<file path="config.mk">
export PLATFORM = ihp-sg13g2
export DESIGN_NAME = addsub_pipe
export DESIGN_NICKNAME = d
export VERILOG_FILES = /design/src/rtl/addsub_pipe.sv
export SDC_FILE = /design/constraint.sdc
export NUM_CORES = 1
export LEC_CHECK = 0
export ABC_AREA = 1
export BUFFER_PORTS_ARGS = -buffer_cell sg13g2_buf_2
export CAP_MARGIN = 20
export CORE_UTILIZATION = 25
export DETAILED_ROUTE_END_ITERATION = 10
export PLACE_DENSITY = 0.48
export SLEW_MARGIN = 25
export SYNTH_ARGS = -nofsm -noshare
export SYNTH_HDL_FRONTEND = slang
export SYNTH_SLANG_ARGS = --single-unit
export TNS_END_PERCENT = 50
</file>
<file path="constraint.sdc">
create_clock -name clk -period 2.4 [get_ports clk]
set_clock_uncertainty 0.05 [all_clocks]
set_input_delay 0.48 -clock clk [delete_from_list [all_inputs] [get_ports clk]]
set_output_delay 0.48 -clock clk [all_outputs]
set_load 0.02 [all_outputs]
</file>
<file path="src/rtl/addsub_pipe.sv">
// Pipelined WIDTH-bit add/subtract core: the carry chain is cut into STAGES chunks, one per stage.
// Optional signed saturation is built when ADDSUB_PIPE_SAT_EN is defined (adds the sat input).
module addsub_pipe #(
  parameter int unsigned WIDTH  = 64,
  parameter int unsigned STAGES = 4
) (
  input  logic             clk,
  input  logic             rst_n,
  input  logic             in_valid,
  output logic             in_ready,
  input  logic [WIDTH-1:0] op1,
  input  logic [WIDTH-1:0] op2,
  input  logic             sub,
  input  logic             carry_in,
`ifdef ADDSUB_PIPE_SAT_EN
  input  logic             sat,
`endif
  output logic             out_valid,
  input  logic             out_ready,
  output logic [WIDTH-1:0] result,
  output logic             carry_out,
  output logic             overflow
);

  localparam int unsigned CW   = WIDTH / STAGES;
  localparam int unsigned Last = STAGES - 1;
`ifdef ADDSUB_PIPE_SAT_EN
  localparam logic [WIDTH-1:0] SMax = {1'b0, {(WIDTH-1){1'b1}}};
  localparam logic [WIDTH-1:0] SMin = {1'b1, {(WIDTH-1){1'b0}}};
`endif

  if (STAGES < 1 || STAGES > WIDTH) begin : g_bad_stages
    $error("addsub_pipe: STAGES must be in 1..WIDTH");
  end
  if (WIDTH % STAGES != 0) begin : g_bad_width
    $error("addsub_pipe: WIDTH must be a multiple of STAGES");
  end

  // Per-stage registers; a/b carry the not-yet-added upper chunks, r the finished lower chunks.
  logic [STAGES-1:0] v_q, v_d;
  logic [STAGES-1:0] c_q, c_d;
  logic [WIDTH-1:0]  a_q [STAGES];
  logic [WIDTH-1:0]  a_d [STAGES];
  logic [WIDTH-1:0]  b_q [STAGES];
  logic [WIDTH-1:0]  b_d [STAGES];
  logic [WIDTH-1:0]  r_q [STAGES];
  logic [WIDTH-1:0]  r_d [STAGES];
  logic              ovf_q, ovf_d;
`ifdef ADDSUB_PIPE_SAT_EN
  logic [STAGES-1:0] s_q, s_d, si;
`endif

  // Stage-input views: what each stage would capture on advance.
  logic [STAGES-1:0] vi, ci;
  logic [WIDTH-1:0]  ai [STAGES];
  logic [WIDTH-1:0]  bi [STAGES];
  logic [WIDTH-1:0]  ri [STAGES];

  logic [STAGES:0]   adv;

  // A stage may advance if it is empty or the stage after it advances; collapses bubbles.
  always_comb begin : p_adv
    adv         = '0;
    adv[STAGES] = out_ready;
    for (int k = int'(STAGES) - 1; k >= 0; k--) begin
      adv[k] = ~v_q[k] | adv[k+1];
    end
  end

  assign in_ready = adv[0];

  always_comb begin : p_stage_in
    vi = '0;
    ci = '0;
    ai = '{default: '0};
    bi = '{default: '0};
    ri = '{default: '0};
`ifdef ADDSUB_PIPE_SAT_EN
    si    = '0;
    si[0] = sat;
`endif
    vi[0] = in_valid;
    ci[0] = carry_in;
    ai[0] = op1;
    bi[0] = sub ? ~op2 : op2;
    ri[0] = '0;
    for (int k = 1; k < int'(STAGES); k++) begin
      vi[k] = v_q[k-1];
      ci[k] = c_q[k-1];
      ai[k] = a_q[k-1];
      bi[k] = b_q[k-1];
      ri[k] = r_q[k-1];
`ifdef ADDSUB_PIPE_SAT_EN
      si[k] = s_q[k-1];
`endif
    end
  end

  always_comb begin : p_stage_next
    logic [CW:0] sum;
    sum   = '0;
    v_d   = v_q;
    c_d   = c_q;
    a_d   = a_q;
    b_d   = b_q;
    r_d   = r_q;
    ovf_d = ovf_q;
`ifdef ADDSUB_PIPE_SAT_EN
    s_d   = s_q;
`endif
    for (int k = 0; k < int'(STAGES); k++) begin
      sum = {1'b0, ai[k][k*CW +: CW]} + {1'b0, bi[k][k*CW +: CW]} + {{CW{1'b0}}, ci[k]};
      if (adv[k]) begin
        v_d[k] = vi[k];
        // Payload only moves with a real beat so idle outputs keep their last value.
        if (vi[k]) begin
          a_d[k]              = ai[k];
          b_d[k]              = bi[k];
          r_d[k]              = ri[k];
          r_d[k][k*CW +: CW]  = sum[CW-1:0];
          c_d[k]              = sum[CW];
`ifdef ADDSUB_PIPE_SAT_EN
          s_d[k]              = si[k];
`endif
        end
      end
    end
    if (adv[Last] && vi[Last]) begin
      ovf_d = (ai[Last][WIDTH-1] == bi[Last][WIDTH-1]) &&
              (r_d[Last][WIDTH-1] != ai[Last][WIDTH-1]);
`ifdef ADDSUB_PIPE_SAT_EN
      if (si[Last] && ovf_d) begin
        r_d[Last] = ai[Last][WIDTH-1] ? SMin : SMax;
      end
`endif
    end
  end

  always_ff @(posedge clk or negedge rst_n) begin
    if (!rst_n) begin
      v_q   <= '0;
      c_q   <= '0;
      a_q   <= '{default: '0};
      b_q   <= '{default: '0};
      r_q   <= '{default: '0};
      ovf_q <= 1'b0;
`ifdef ADDSUB_PIPE_SAT_EN
      s_q   <= '0;
`endif
    end else begin
      v_q   <= v_d;
      c_q   <= c_d;
      a_q   <= a_d;
      b_q   <= b_d;
      r_q   <= r_d;
      ovf_q <= ovf_d;
`ifdef ADDSUB_PIPE_SAT_EN
      s_q   <= s_d;
`endif
    end
  end

  assign out_valid = v_q[Last];
  assign result    = r_q[Last];
  assign carry_out = c_q[Last];
  assign overflow  = ovf_q;

endmodule

</file>
==> results of run 1 <==
-- path summary, 6_finish.rpt --
| path | from | end | slack, ns | cells past startpoint |
|---|---|---|---|---|
| hold reg to reg | b_q[248] | b_q[184] | 0.23 | 2 |
| hold / removal | b_q[248] | b_q[184] | 0.23 | 2 |
| setup / recovery | a_q[112] | overflow | 0.30 | 26 |
| min in group asynchronous | rst_n | b_q[223] | 0.59 | 2 |
| setup reg to reg | a_q[112] | overflow | 0.30 | 26 |
| max in group asynchronous | rst_n | result[10] | 1.05 | 4 |
-- power breakdown --
group | internal [mW] | switching, mW | total, mW
registers | 10.7 | 0.746 | 11.4
logic | 1.94 | 2.24 | 4.17
clock network | 3.51 | 1.84 | 5.36
-- per-layer routing --
metal / vias to the layer above / wire [um]
Metal1: 6359 / -
Metal2: 5002 / 30100
Metal3: 39 / 27000
Metal4: 2 / 294
Metal5: - / 7
-- sequential cells by signal, indices dropped and copies added (netlist names) --
| signal | count |
|---|---|
| a_q | 96 |
| b_q | 96 |
| r_q | 96 |
| result | 64 |
| c_q | 4 |
| v_q | 4 |
| overflow | 1 |
-- tightest hold or removal path: stages, from the launching register on --
cell and delay [ns]:
dfrbpq_1 0.17, nand2_1 0.04, o21ai_1 0.04
-- kinds of logic after synthesis --
group | synth area share
muxes | 0.0719
DFF | 0.584
xor gates and xnor gates | 0.0609
and+or+nand+nor | 0.146
buffers and inverters | 0.0599
AOI/OAI and AO/OA | 0.0775
-- final cells by class --
class,instances,area share
Clock inverter,1,0.000155
Inverter,142,0.0219
Multi-Input combinational cell,1079,0.307
Clock buffer,58,0.0747
Sequential cell,361,0.502
Timing Repair Buffer,387,0.0945
-- cells in the final DEF, fill, tap and decap left out, types with 7 or more instances in the layout --
cell      Yosys  layout
nor2b_1      14      14
a21oi_1     111     111
buf_1       132     157
xor2_1       48      48
nor2_1      143     143
buf_8         0       7
dfrbpq_1    361     361
o21ai_1     146     146
nand2_1     323     321
buf_16        1      58
mux2_1      119     119
nand3_1      49      49
nand2b_1     20      20
nand2_2      10      12
xnor2_1      79      79
inv_1       142     143
buf_2         1     223
-- stage by stage --
| step | power, mW | instances | TNS, ns | hold WS (ns) | worst slack (ns) |
|---|---|---|---|---|---|
| 6_report | 21.0 | 2028 | 0 | 0.231 | 0.298 |
| 5_1_grt | 22.0 | 2028 | 0 | 0.241 | 0.0321 |
| 4_1_cts | 21.2 | 2027 | 0 | 0.234 | 0.247 |
| 3_5_place_dp | 15.8 | 1968 | -0.0827 | 0.225 | -0.0201 |
| 3_3_place_gp | 15.7 | 1968 | 0 | 0.230 | 0.0511 |
| 2_1_floorplan | 14.4 | 1718 | 0 | 0.216 | 0.290 |
-- synthesized netlist by cell type --
library cell,n
mux2_1,119
nand2b_2,3
inv_1,142
nand4_1,1
nand2_1,323
nand2_2,10
or2_1,4
nand2b_1,20
nor2_2,1
xor2_1,48
mux2_2,1
nand3b_1,6
dfrbpq_1,361
buf_16,1
buf_2,1
buf_4,2
o21ai_1,146
xnor2_1,79
a21oi_1,111
buf_1,132
a21oi_2,1
nand3_1,49
nor2_1,143
nor2b_1,14
-- repair_timing --
item / CTS / global route
resized for setup: 0 / 2
endpoints found under the setup margin: 0 / 1
setup buffers: 0 / 1
==> results.json, run 1 <==
{
  "status": "finished, final reports clean",
  "syn_area_per_cell_um2": 17.6,
  "netlist.area_leader.share": 0.584,
  "synth.area.top_cells": "dfrbpq_1 58%, nand2_1 7.7%, mux2_1 7.1%",
  "slew_violations": 0,
  "first_pass_iters": 4,
  "ios": 202,
  "cts_buffer_depth": 3,
  "critical_path_class": "flip-flop to flip-flop",
  "critPathMaxFanout": 3,
  "ant_nets": 0,
  "synth_cell_types": 24,
  "rsz0062_at_grt": "false",
  "fin_crit_ns": 2.10,
  "cp.arrival_ns": 2.22,
  "diodes": 0,
  "tightestPinTransition_ns": 0.322,
  "drc": 0,
  "worstPathRequired_ns": 2.52,
  "grt_pass1_vias": 12600,
  "fp.coreArea_um2": 120000,
  "cts_root_buffer": "buf_16",
  "final_cell_area_um2": 35200,
  "vias": 11400,
  "antenna_found_initial": 1,
  "hold_violations": 0,
  "yosys_warnings": 1,
  "place_area_um2": 32600,
  "syn_to_final_growth_pct": 16.3,
  "clk_pin_slew_ns": 0.02,
  "p_leak_nw": 5470,
  "portBuffers": 201,
  "max-vdd-ir-drop_v": 0.00748,
  "setup_viol": 0,
  "postCtsHoldBufs": 0,
  "rows": 91,
  "wire_per_inst_um": 28.3,
  "period_share": 0.876,
  "final_util": 0.295,
  "multi_input_area_um2": 10800,
  "syn_nets": 1852,
  "drt_iter0_drc": 376,
  "grt_overflow": 0,
  "well_tap_count": 0,
  "cts_buffers": 55,
  "hold_path_class": "flip-flop to flip-flop",
  "metal2_usage": 0.119,
  "nets": 2160,
  "cp.buffers_inverters": 0,
  "critPathLaunchType": "flip-flop",
  "dpl.hpwl_mm": 45.2,
  "path_delay_family": "simple AND/OR/NAND/NOR gates",
  "die_y_um": 383,
  "cts_max_level": 3,
  "ys_ff_latch": 361,
  "grt_pass1_wl_mm": 87.6,
  "cts.sinks": 361,
  "routed_wl_mm": 57.4,
  "timing.max_cap.violations": 0,
  "maxSlewHeadroom": 0.871,
  "die_w_um": 383,
  "start_util": 0.253,
  "metal4_usage": 0,
  "grt-busiest-layer": "Metal2",
  "max_freq_ghz": 0.476,
  "routabilityCongestion": 0.506,
  "grt.metal3_usage": 0.0880,
  "synth_cells": 1718,
  "grt_max_degree": 9,
  "yosysSeqAreaShare": 0.584,
  "drv_fanout": 0,
  "via_per_inst": 5.62,
  "cts_tree": "built",
  "synth_top_area_cell": "dfrbpq_1",
  "insertion_delay_ns": 0.29,
  "layout-drive-gt1-share": 0.151,
  "cp_slowest_cell": "dfrbpq_1",
  "fillers": 7936,
  "power_density_nw_per_um2": 595,
  "cpMostUsedCell": "nand2_1",
  "crit_path_end_kind": "flip-flop",
  "syn-cell-area_um2": 30300,
  "regArea_um2": 17700,
  "critical_path.max_stage_delay_ns": 0.20,
  "die_area_um2": 147000,
  "grt.total_usage": 0.0511
}
No activity file was read; power rests on OpenSTA's default activity.
==> run 2: changes to the inputs <==
CELL_PAD_IN_SITES_DETAIL_PLACEMENT = 0   (was default)
CELL_PAD_IN_SITES_GLOBAL_PLACEMENT = 1   (was default)
PLACE_DENSITY = 0.55   (was 0.48)
==> run 2 against run 1 <==
Net effect: the run now ends with max-fanout violations unresolved; power down 0.20%; first-iteration DRC count down 6.4%; via count up 0.89%; critical path depth down 6; routed wire length up 0.23%; sequential cell count unchanged; cell area up 0.34%; clock-buffer cell count unchanged; clock power about the same; fmax up 0.87%; sequential share of layout area down 0.17 points; critical path type unchanged.
==> results.json, run 2 (synthesis gave the netlist of run 1 again) <==
{
  "status": "finished, violations left",
  "violations": "max-fanout violations",
  "ios": 202,
  "r2r-end": "c_q[1]",
  "setup_viol": 0,
  "via_per_inst": 5.64,
  "hold_path_class": "flip-flop to flip-flop",
  "layout_commonest_cell": "dfrbpq_1",
  "cp.arrival_ns": 2.20,
  "final_cell_mix": "361 x dfrbpq_1, 323 x nand2_1, 212 x buf_2, 168 x buf_1, 146 x o21ai_1",
  "cp.buffers_inverters": 0,
  "cts_setup_buffers": 0,
  "crit_path_end_kind": "flip-flop",
  "max-vdd-ir-drop_v": 0.00978,
  "critPathMaxFanout": 3,
  "worst-r2r-setup-slack_ns": 0.32,
  "cts.sinks": 361,
  "well_tap_count": 0,
  "path_delay_family": "simple AND/OR/NAND/NOR gates",
  "dp_slack_ns": 0.0363,
  "min-delay-start": "r_q[198]",
  "cpMostUsedCell": "nand3_1",
  "first_pass_iters": 4,
  "drc": 0,
  "cts_max_level": 3,
  "grt_pass1_wl_mm": 88.5,
  "path_depth": 20,
  "critical_path.cell_chain": "xnor2_1 > o21ai_1 > nand2_1 > o21ai_1 > nand3_1 > nand2b_2 > nand2_2 > nand3_1 > nand3_1 > nand3_1 > nand3_1 > nand3_1 > nand3_1 > nand3_1 > nand3_1 > nand2b_2 > nand2_2 > nand2_1 > nand3_1 > nand2_1",
  "min_to": "r_q[134]",
  "critical_path_class": "flip-flop to flip-flop",
  "max_freq_ghz": 0.480,
  "worstPathRequired_ns": 2.52,
  "start_util": 0.253,
  "syn_to_final_growth_pct": 16.7,
  "grt.total_usage": 0.0518,
  "clk_pin_slew_ns": 0.03,
  "layout-drive-gt1-share": 0.148,
  "antenna_found_initial": 0,
  "rsz0062_at_grt": "false",
  "dpl.hpwl_mm": 45.0,
  "power_density_nw_per_um2": 592,
  "fin_crit_ns": 2.08,
  "ant_nets": 0,
  "worst_slack_ns": 0.316,
  "grt_pass1_vias": 12700,
  "insertion_delay_ns": 0.29,
  "hold_violations": 0,
  "slew_violations": 0,
  "postCtsHoldBufs": 0,
  "maxSlewHeadroom": 0.859,
  "wire_per_inst_um": 28.2,
  "period_share": 0.868,
  "cts_root_buffer": "buf_16",
  "placed_cells": 1978,
  "worstHoldPathCells": 2,
  "reg_top3": "a_q: 96 flops, b_q: 96 flops, r_q: 96 flops",
  "critPathLaunchType": "flip-flop",
  "die_area_um2": 147000,
  "cts_buffers": 55,
  "rows": 91,
  "tns_ns": 0,
  "portBuffers": 201,
  "tightestPinTransition_ns": 0.352,
  "ctsResizeCount": 0,
  "drt_iter0_drc": 352,
  "nets": 2169,
  "r2r_start": "a_q[208]",
  "rr_worst_depth": 20,
  "routabilityCongestion": 0.504,
  "routed_wl_mm": 57.6,
  "power_mw": 20.9,
  "grt_overflow": 0,
  "whs_ns": 0.231,
  "cp_slowest_cell": "dfrbpq_1",
  "fp.coreArea_um2": 120000,
  "die_w_um": 383,
  "fillers": 7957,
  "critical_path.max_stage_delay_ns": 0.19,
  "cts_buffer_depth": 3,
  "drv_fanout": 1,
  "die_y_um": 383,
  "cts_tree": "built",
  "vias": 11500,
  "timing.max_cap.violations": 0,
  "p_leak_nw": 5460,
  "final_cells": 2038,
  "grt_max_degree": 9
}
[run 2: through the flow]
step | instance area, um2 | util
after floorplan | 30300 | -
after detailed placement | 32700 | 0.274
after global placement | 32700 | 0.274
after global routing | 35300 | 0.296
after CTS | 35300 | 0.296
final | 35300 | 0.296
[run 2: how the worst max path moves through the flow]
stage,from,end
global placement,sub,r_q[207]
CTS,c_q[2],c_q[3]
global route,c_q[2],c_q[3]
floorplan,sub,r_q[207]
detailed placement,sub,c_q[0]
finish,a_q[208],c_q[1]
[run 2: cell type report]
| type | count | area (um2) | share of cell area |
|---|---|---|---|
| diodes | 1 | 5.44 | 0.000154 |
| clock buffers | 58 | 2630 | 0.0745 |
| clock inverters | 1 | 5.44 | 0.000154 |
| inverters | 142 | 773 | 0.0219 |
| multi-input cells | 1079 | 10800 | 0.305 |
| flip-flops and latches | 361 | 17700 | 0.500 |
| repair buffers | 396 | 3450 | 0.0976 |
[run 2: report_power, final]
part	switching [mW]	total [mW]	internal, mW
sequential	0.721	11.4	10.7
combinational	2.23	4.16	1.93
clock	1.84	5.35	3.51
total	4.78	20.9	16.1
[run 2: per-layer routing]
metal / vias to the layer above / routed length [um] / GRT usage
Metal2: 5095 / 29400 / 0.117
Metal4: 2 / 304 / 0
Metal5: - / 4 / 0
Metal3: 32 / 27900 / 0.0921
Metal1: 6374 / - / -
[run 2: worst reg2reg max path, stage by stage, from the launching register on]
cell      delay [ns]
dfrbpq_1        0.19
xnor2_1         0.12
o21ai_1         0.15
nand2_1         0.08
o21ai_1         0.09
nand3_1         0.13
nand2b_2        0.06
nand2_2         0.05
nand3_1         0.06
nand3_1         0.11
nand3_1         0.08
nand3_1         0.12
nand3_1         0.08
nand3_1         0.12
nand3_1         0.08
nand3_1         0.13
nand2b_2        0.06
nand2_2         0.05
nand2_1         0.04
nand3_1         0.07
nand2_1         0.04
==> run 3: changes to the inputs <==
CORE_UTILIZATION = 38   (was 25)
PLACE_DENSITY = 0.75   (was 0.55)
REMOVE_ABC_BUFFERS = 1   (was default)
==> run 3 against run 2 <==
Net effect: the flow now finishes without violations; register-to-register slack worse by 0.06 ns; die area down 31%; routed wire length down 6.7%; cell count about the same; setup slack worse by 0.082 ns; worst hold slack better by 0.0025 ns; sequential share of layout area up 0.18 points; highest routed layer is now Metal4; first-iteration DRC count up 7.4%; non-clock buffer count down 1; cell area down 0.35%; via count up 0.17%; critical path type is now input pin to flip-flop; combinational power up 3%.
==> results.json, run 3 (synthesis gave the netlist of run 1 again) <==
{
  "first_pass_iters": 4,
  "drt_iter0_drc": 378,
  "die_y_um": 317,
  "p_int_mw": 16.2,
  "cts_buffers": 55,
  "clkPwrFrac": 0.252,
  "cp_slowest_cell": "buf_1",
  "fp.coreArea_um2": 78800,
  "cts_tree": "built",
  "routed_wl_mm": 53.7,
  "grt_max_degree": 9,
  "fin_crit_ns": 2.17,
  "vias": 11500,
  "routabilityCongestion": 0.560,
  "cp.buffers_inverters": 2,
  "die_area_um2": 101000,
  "cp.arrival_ns": 2.26,
  "path_delay_family": "simple AND/OR/NAND/NOR gates",
  "drv_fanout": 0,
  "grt_pass1_wl_mm": 83.2,
  "tns_ns": 0,
  "drc": 0,
  "ios": 202,
  "layout_commonest_cell": "dfrbpq_1",
  "seq_power_share": 0.545,
  "status": "finished, final reports clean",
  "cts_max_level": 3,
  "multi_input_area_um2": 10800,
  "antenna_found_initial": 0,
  "p_switching_mw": 4.78,
  "diodes": 0,
  "timing.max_cap.violations": 0,
  "cts_buffer_depth": 3,
  "grt_pass1_vias": 12300,
  "critPathMaxFanout": 7,
  "nets": 2168,
  "critical_path.max_stage_delay_ns": 0.20,
  "hold_violations": 0,
  "slew_violations": 0,
  "worstPathRequired_ns": 2.50,
  "crit_path_end_kind": "flip-flop",
  "critPathLaunchType": "input pin",
  "cts.sinks": 361,
  "die_w_um": 317,
  "hold_path_class": "flip-flop to flip-flop",
  "p_leak_nw": 2960,
  "final_cell_mix": "361 x dfrbpq_1, 321 x nand2_1, 224 x buf_2, 167 x buf_1, 146 x o21ai_1",
  "layout-drive-gt1-share": 0.149,
  "max_freq_ghz": 0.462,
  "rows": 74,
  "portBuffers": 201,
  "clk_pin_slew_ns": 0.02,
  "fillers": 4598,
  "tightestPinTransition_ns": 0.519,
  "final_util": 0.447,
  "maxSlewHeadroom": 0.793,
  "cts_root_buffer": "buf_16",
  "setup_viol": 0,
  "grt_overflow": 0,
  "regArea_um2": 17700,
  "well_tap_count": 0,
  "swShare": 0.228,
  "reg_top3": "a_q: 96 flops, b_q: 96 flops, r_q: 96 flops",
  "insertion_delay_ns": 0.28,
  "syn_to_final_growth_pct": 16.3,
  "wire_per_inst_um": 26.4,
  "dpl.hpwl_mm": 42.2,
  "start_util": 0.384,
  "power_density_nw_per_um2": 595,
  "period_share": 0.903,
  "critical_path_class": "input pin to flip-flop",
  "combPwrFrac": 0.204,
  "ant_nets": 0,
  "critical_path.cell_chain": "buf_2 > buf_1 > xor2_1 > nor2_1 > nor2_1 > nand3_1 > nand2_1 > nand3_1 > nand2_1 > nand3_1 > nand2_2 > nand2_2 > nand2_1 > nand2_1 > nand3_1 > nand3_1 > nand2_1 > nand4_1 > a21oi_1",
  "via_per_inst": 5.66,
  "max-vdd-ir-drop_v": 0.00863,
  "grt.total_usage": 0.0695
}
## run 3: repair_timing
action	4_1_cts	5_1_grt
endpoints found under the setup margin	0	5
setup buffers	0	6
resized for setup	0	2
hold buffers	0	0
## run 3: layer usage
layer	wire [um]	vias to the layer above	share of wire	track usage
Metal5	0	-	0	0
Metal4	336	0	0.0063	0
Metal2	28200	5082	0.53	0.163
Metal1	-	6384	-	-
Metal3	25100	57	0.47	0.118
## run 3: final cells by class
class / instances / area share
Timing Repair Buffer: 395 / 0.0943
Inverter: 142 / 0.0220
Clock buffer: 58 / 0.0747
Sequential cell: 361 / 0.502
Clock inverter: 1 / 0.000155
Multi-Input combinational cell: 1079 / 0.307
## run 3: worst paths after layout
path | start | depth (start not counted) | end | slack, ns
worst min register to register | r_q[71] | 2 | r_q[71] | 0.23
worst min-delay path | r_q[71] | 2 | r_q[71] | 0.23
min in group asynchronous | rst_n | 2 | r_q[97] | 0.58
max in group asynchronous | rst_n | 4 | b_q[241] | 1.16
worst max-delay path | sub | 19 | c_q[0] | 0.23
worst max register to register | a_q[112] | 26 | overflow | 0.26
## run 3: stage by stage
step	setup slack (ns)	cell area [um2]	power [mW]	hold WS [ns]	std cells
after floorplan	-2.43	29200	14.4	0.218	1582
after global placement	-0.0177	32500	15.6	0.226	1971
after detailed placement	-0.0555	32500	15.7	0.229	1971
after CTS	0.215	35200	21.1	0.238	2030
after global routing	-0.0371	35200	21.9	0.246	2036
final	0.234	35200	20.9	0.234	2036
## run 3: power by group through the flow
stage	Sequential, mW	Combinational, mW	Clock [mW]
after floorplan	11.5	2.86	0
after global placement	11.5	4.17	0
after detailed placement	11.5	4.26	0
after CTS	11.4	4.29	5.35
after global routing	11.6	4.78	5.57
final	11.4	4.27	5.27
## run 3: worst register-to-register path, stage delays in order (launching register included)
cell and delay (ns):
dfrbpq_1 0.20, nor2_2 0.05, o21ai_1 0.11, nand2_1 0.07, nand2_1 0.07, nand2_1 0.06, nand2_1 0.06, nand2_1 0.07
nand2_2 0.05, nand2_1 0.06, nand3_1 0.06, nand3_1 0.10, nand2_1 0.07, nand3_1 0.11, nand2_2 0.08, nand2_1 0.09
nand2_2 0.06, nand2_1 0.06, nand2_1 0.06, nand2_1 0.06, nand2_1 0.06, nand2_2 0.06, nand2_1 0.04, nand3_1 0.11
nand3_1 0.06, nand2_1 0.06, nand2_1 0.04
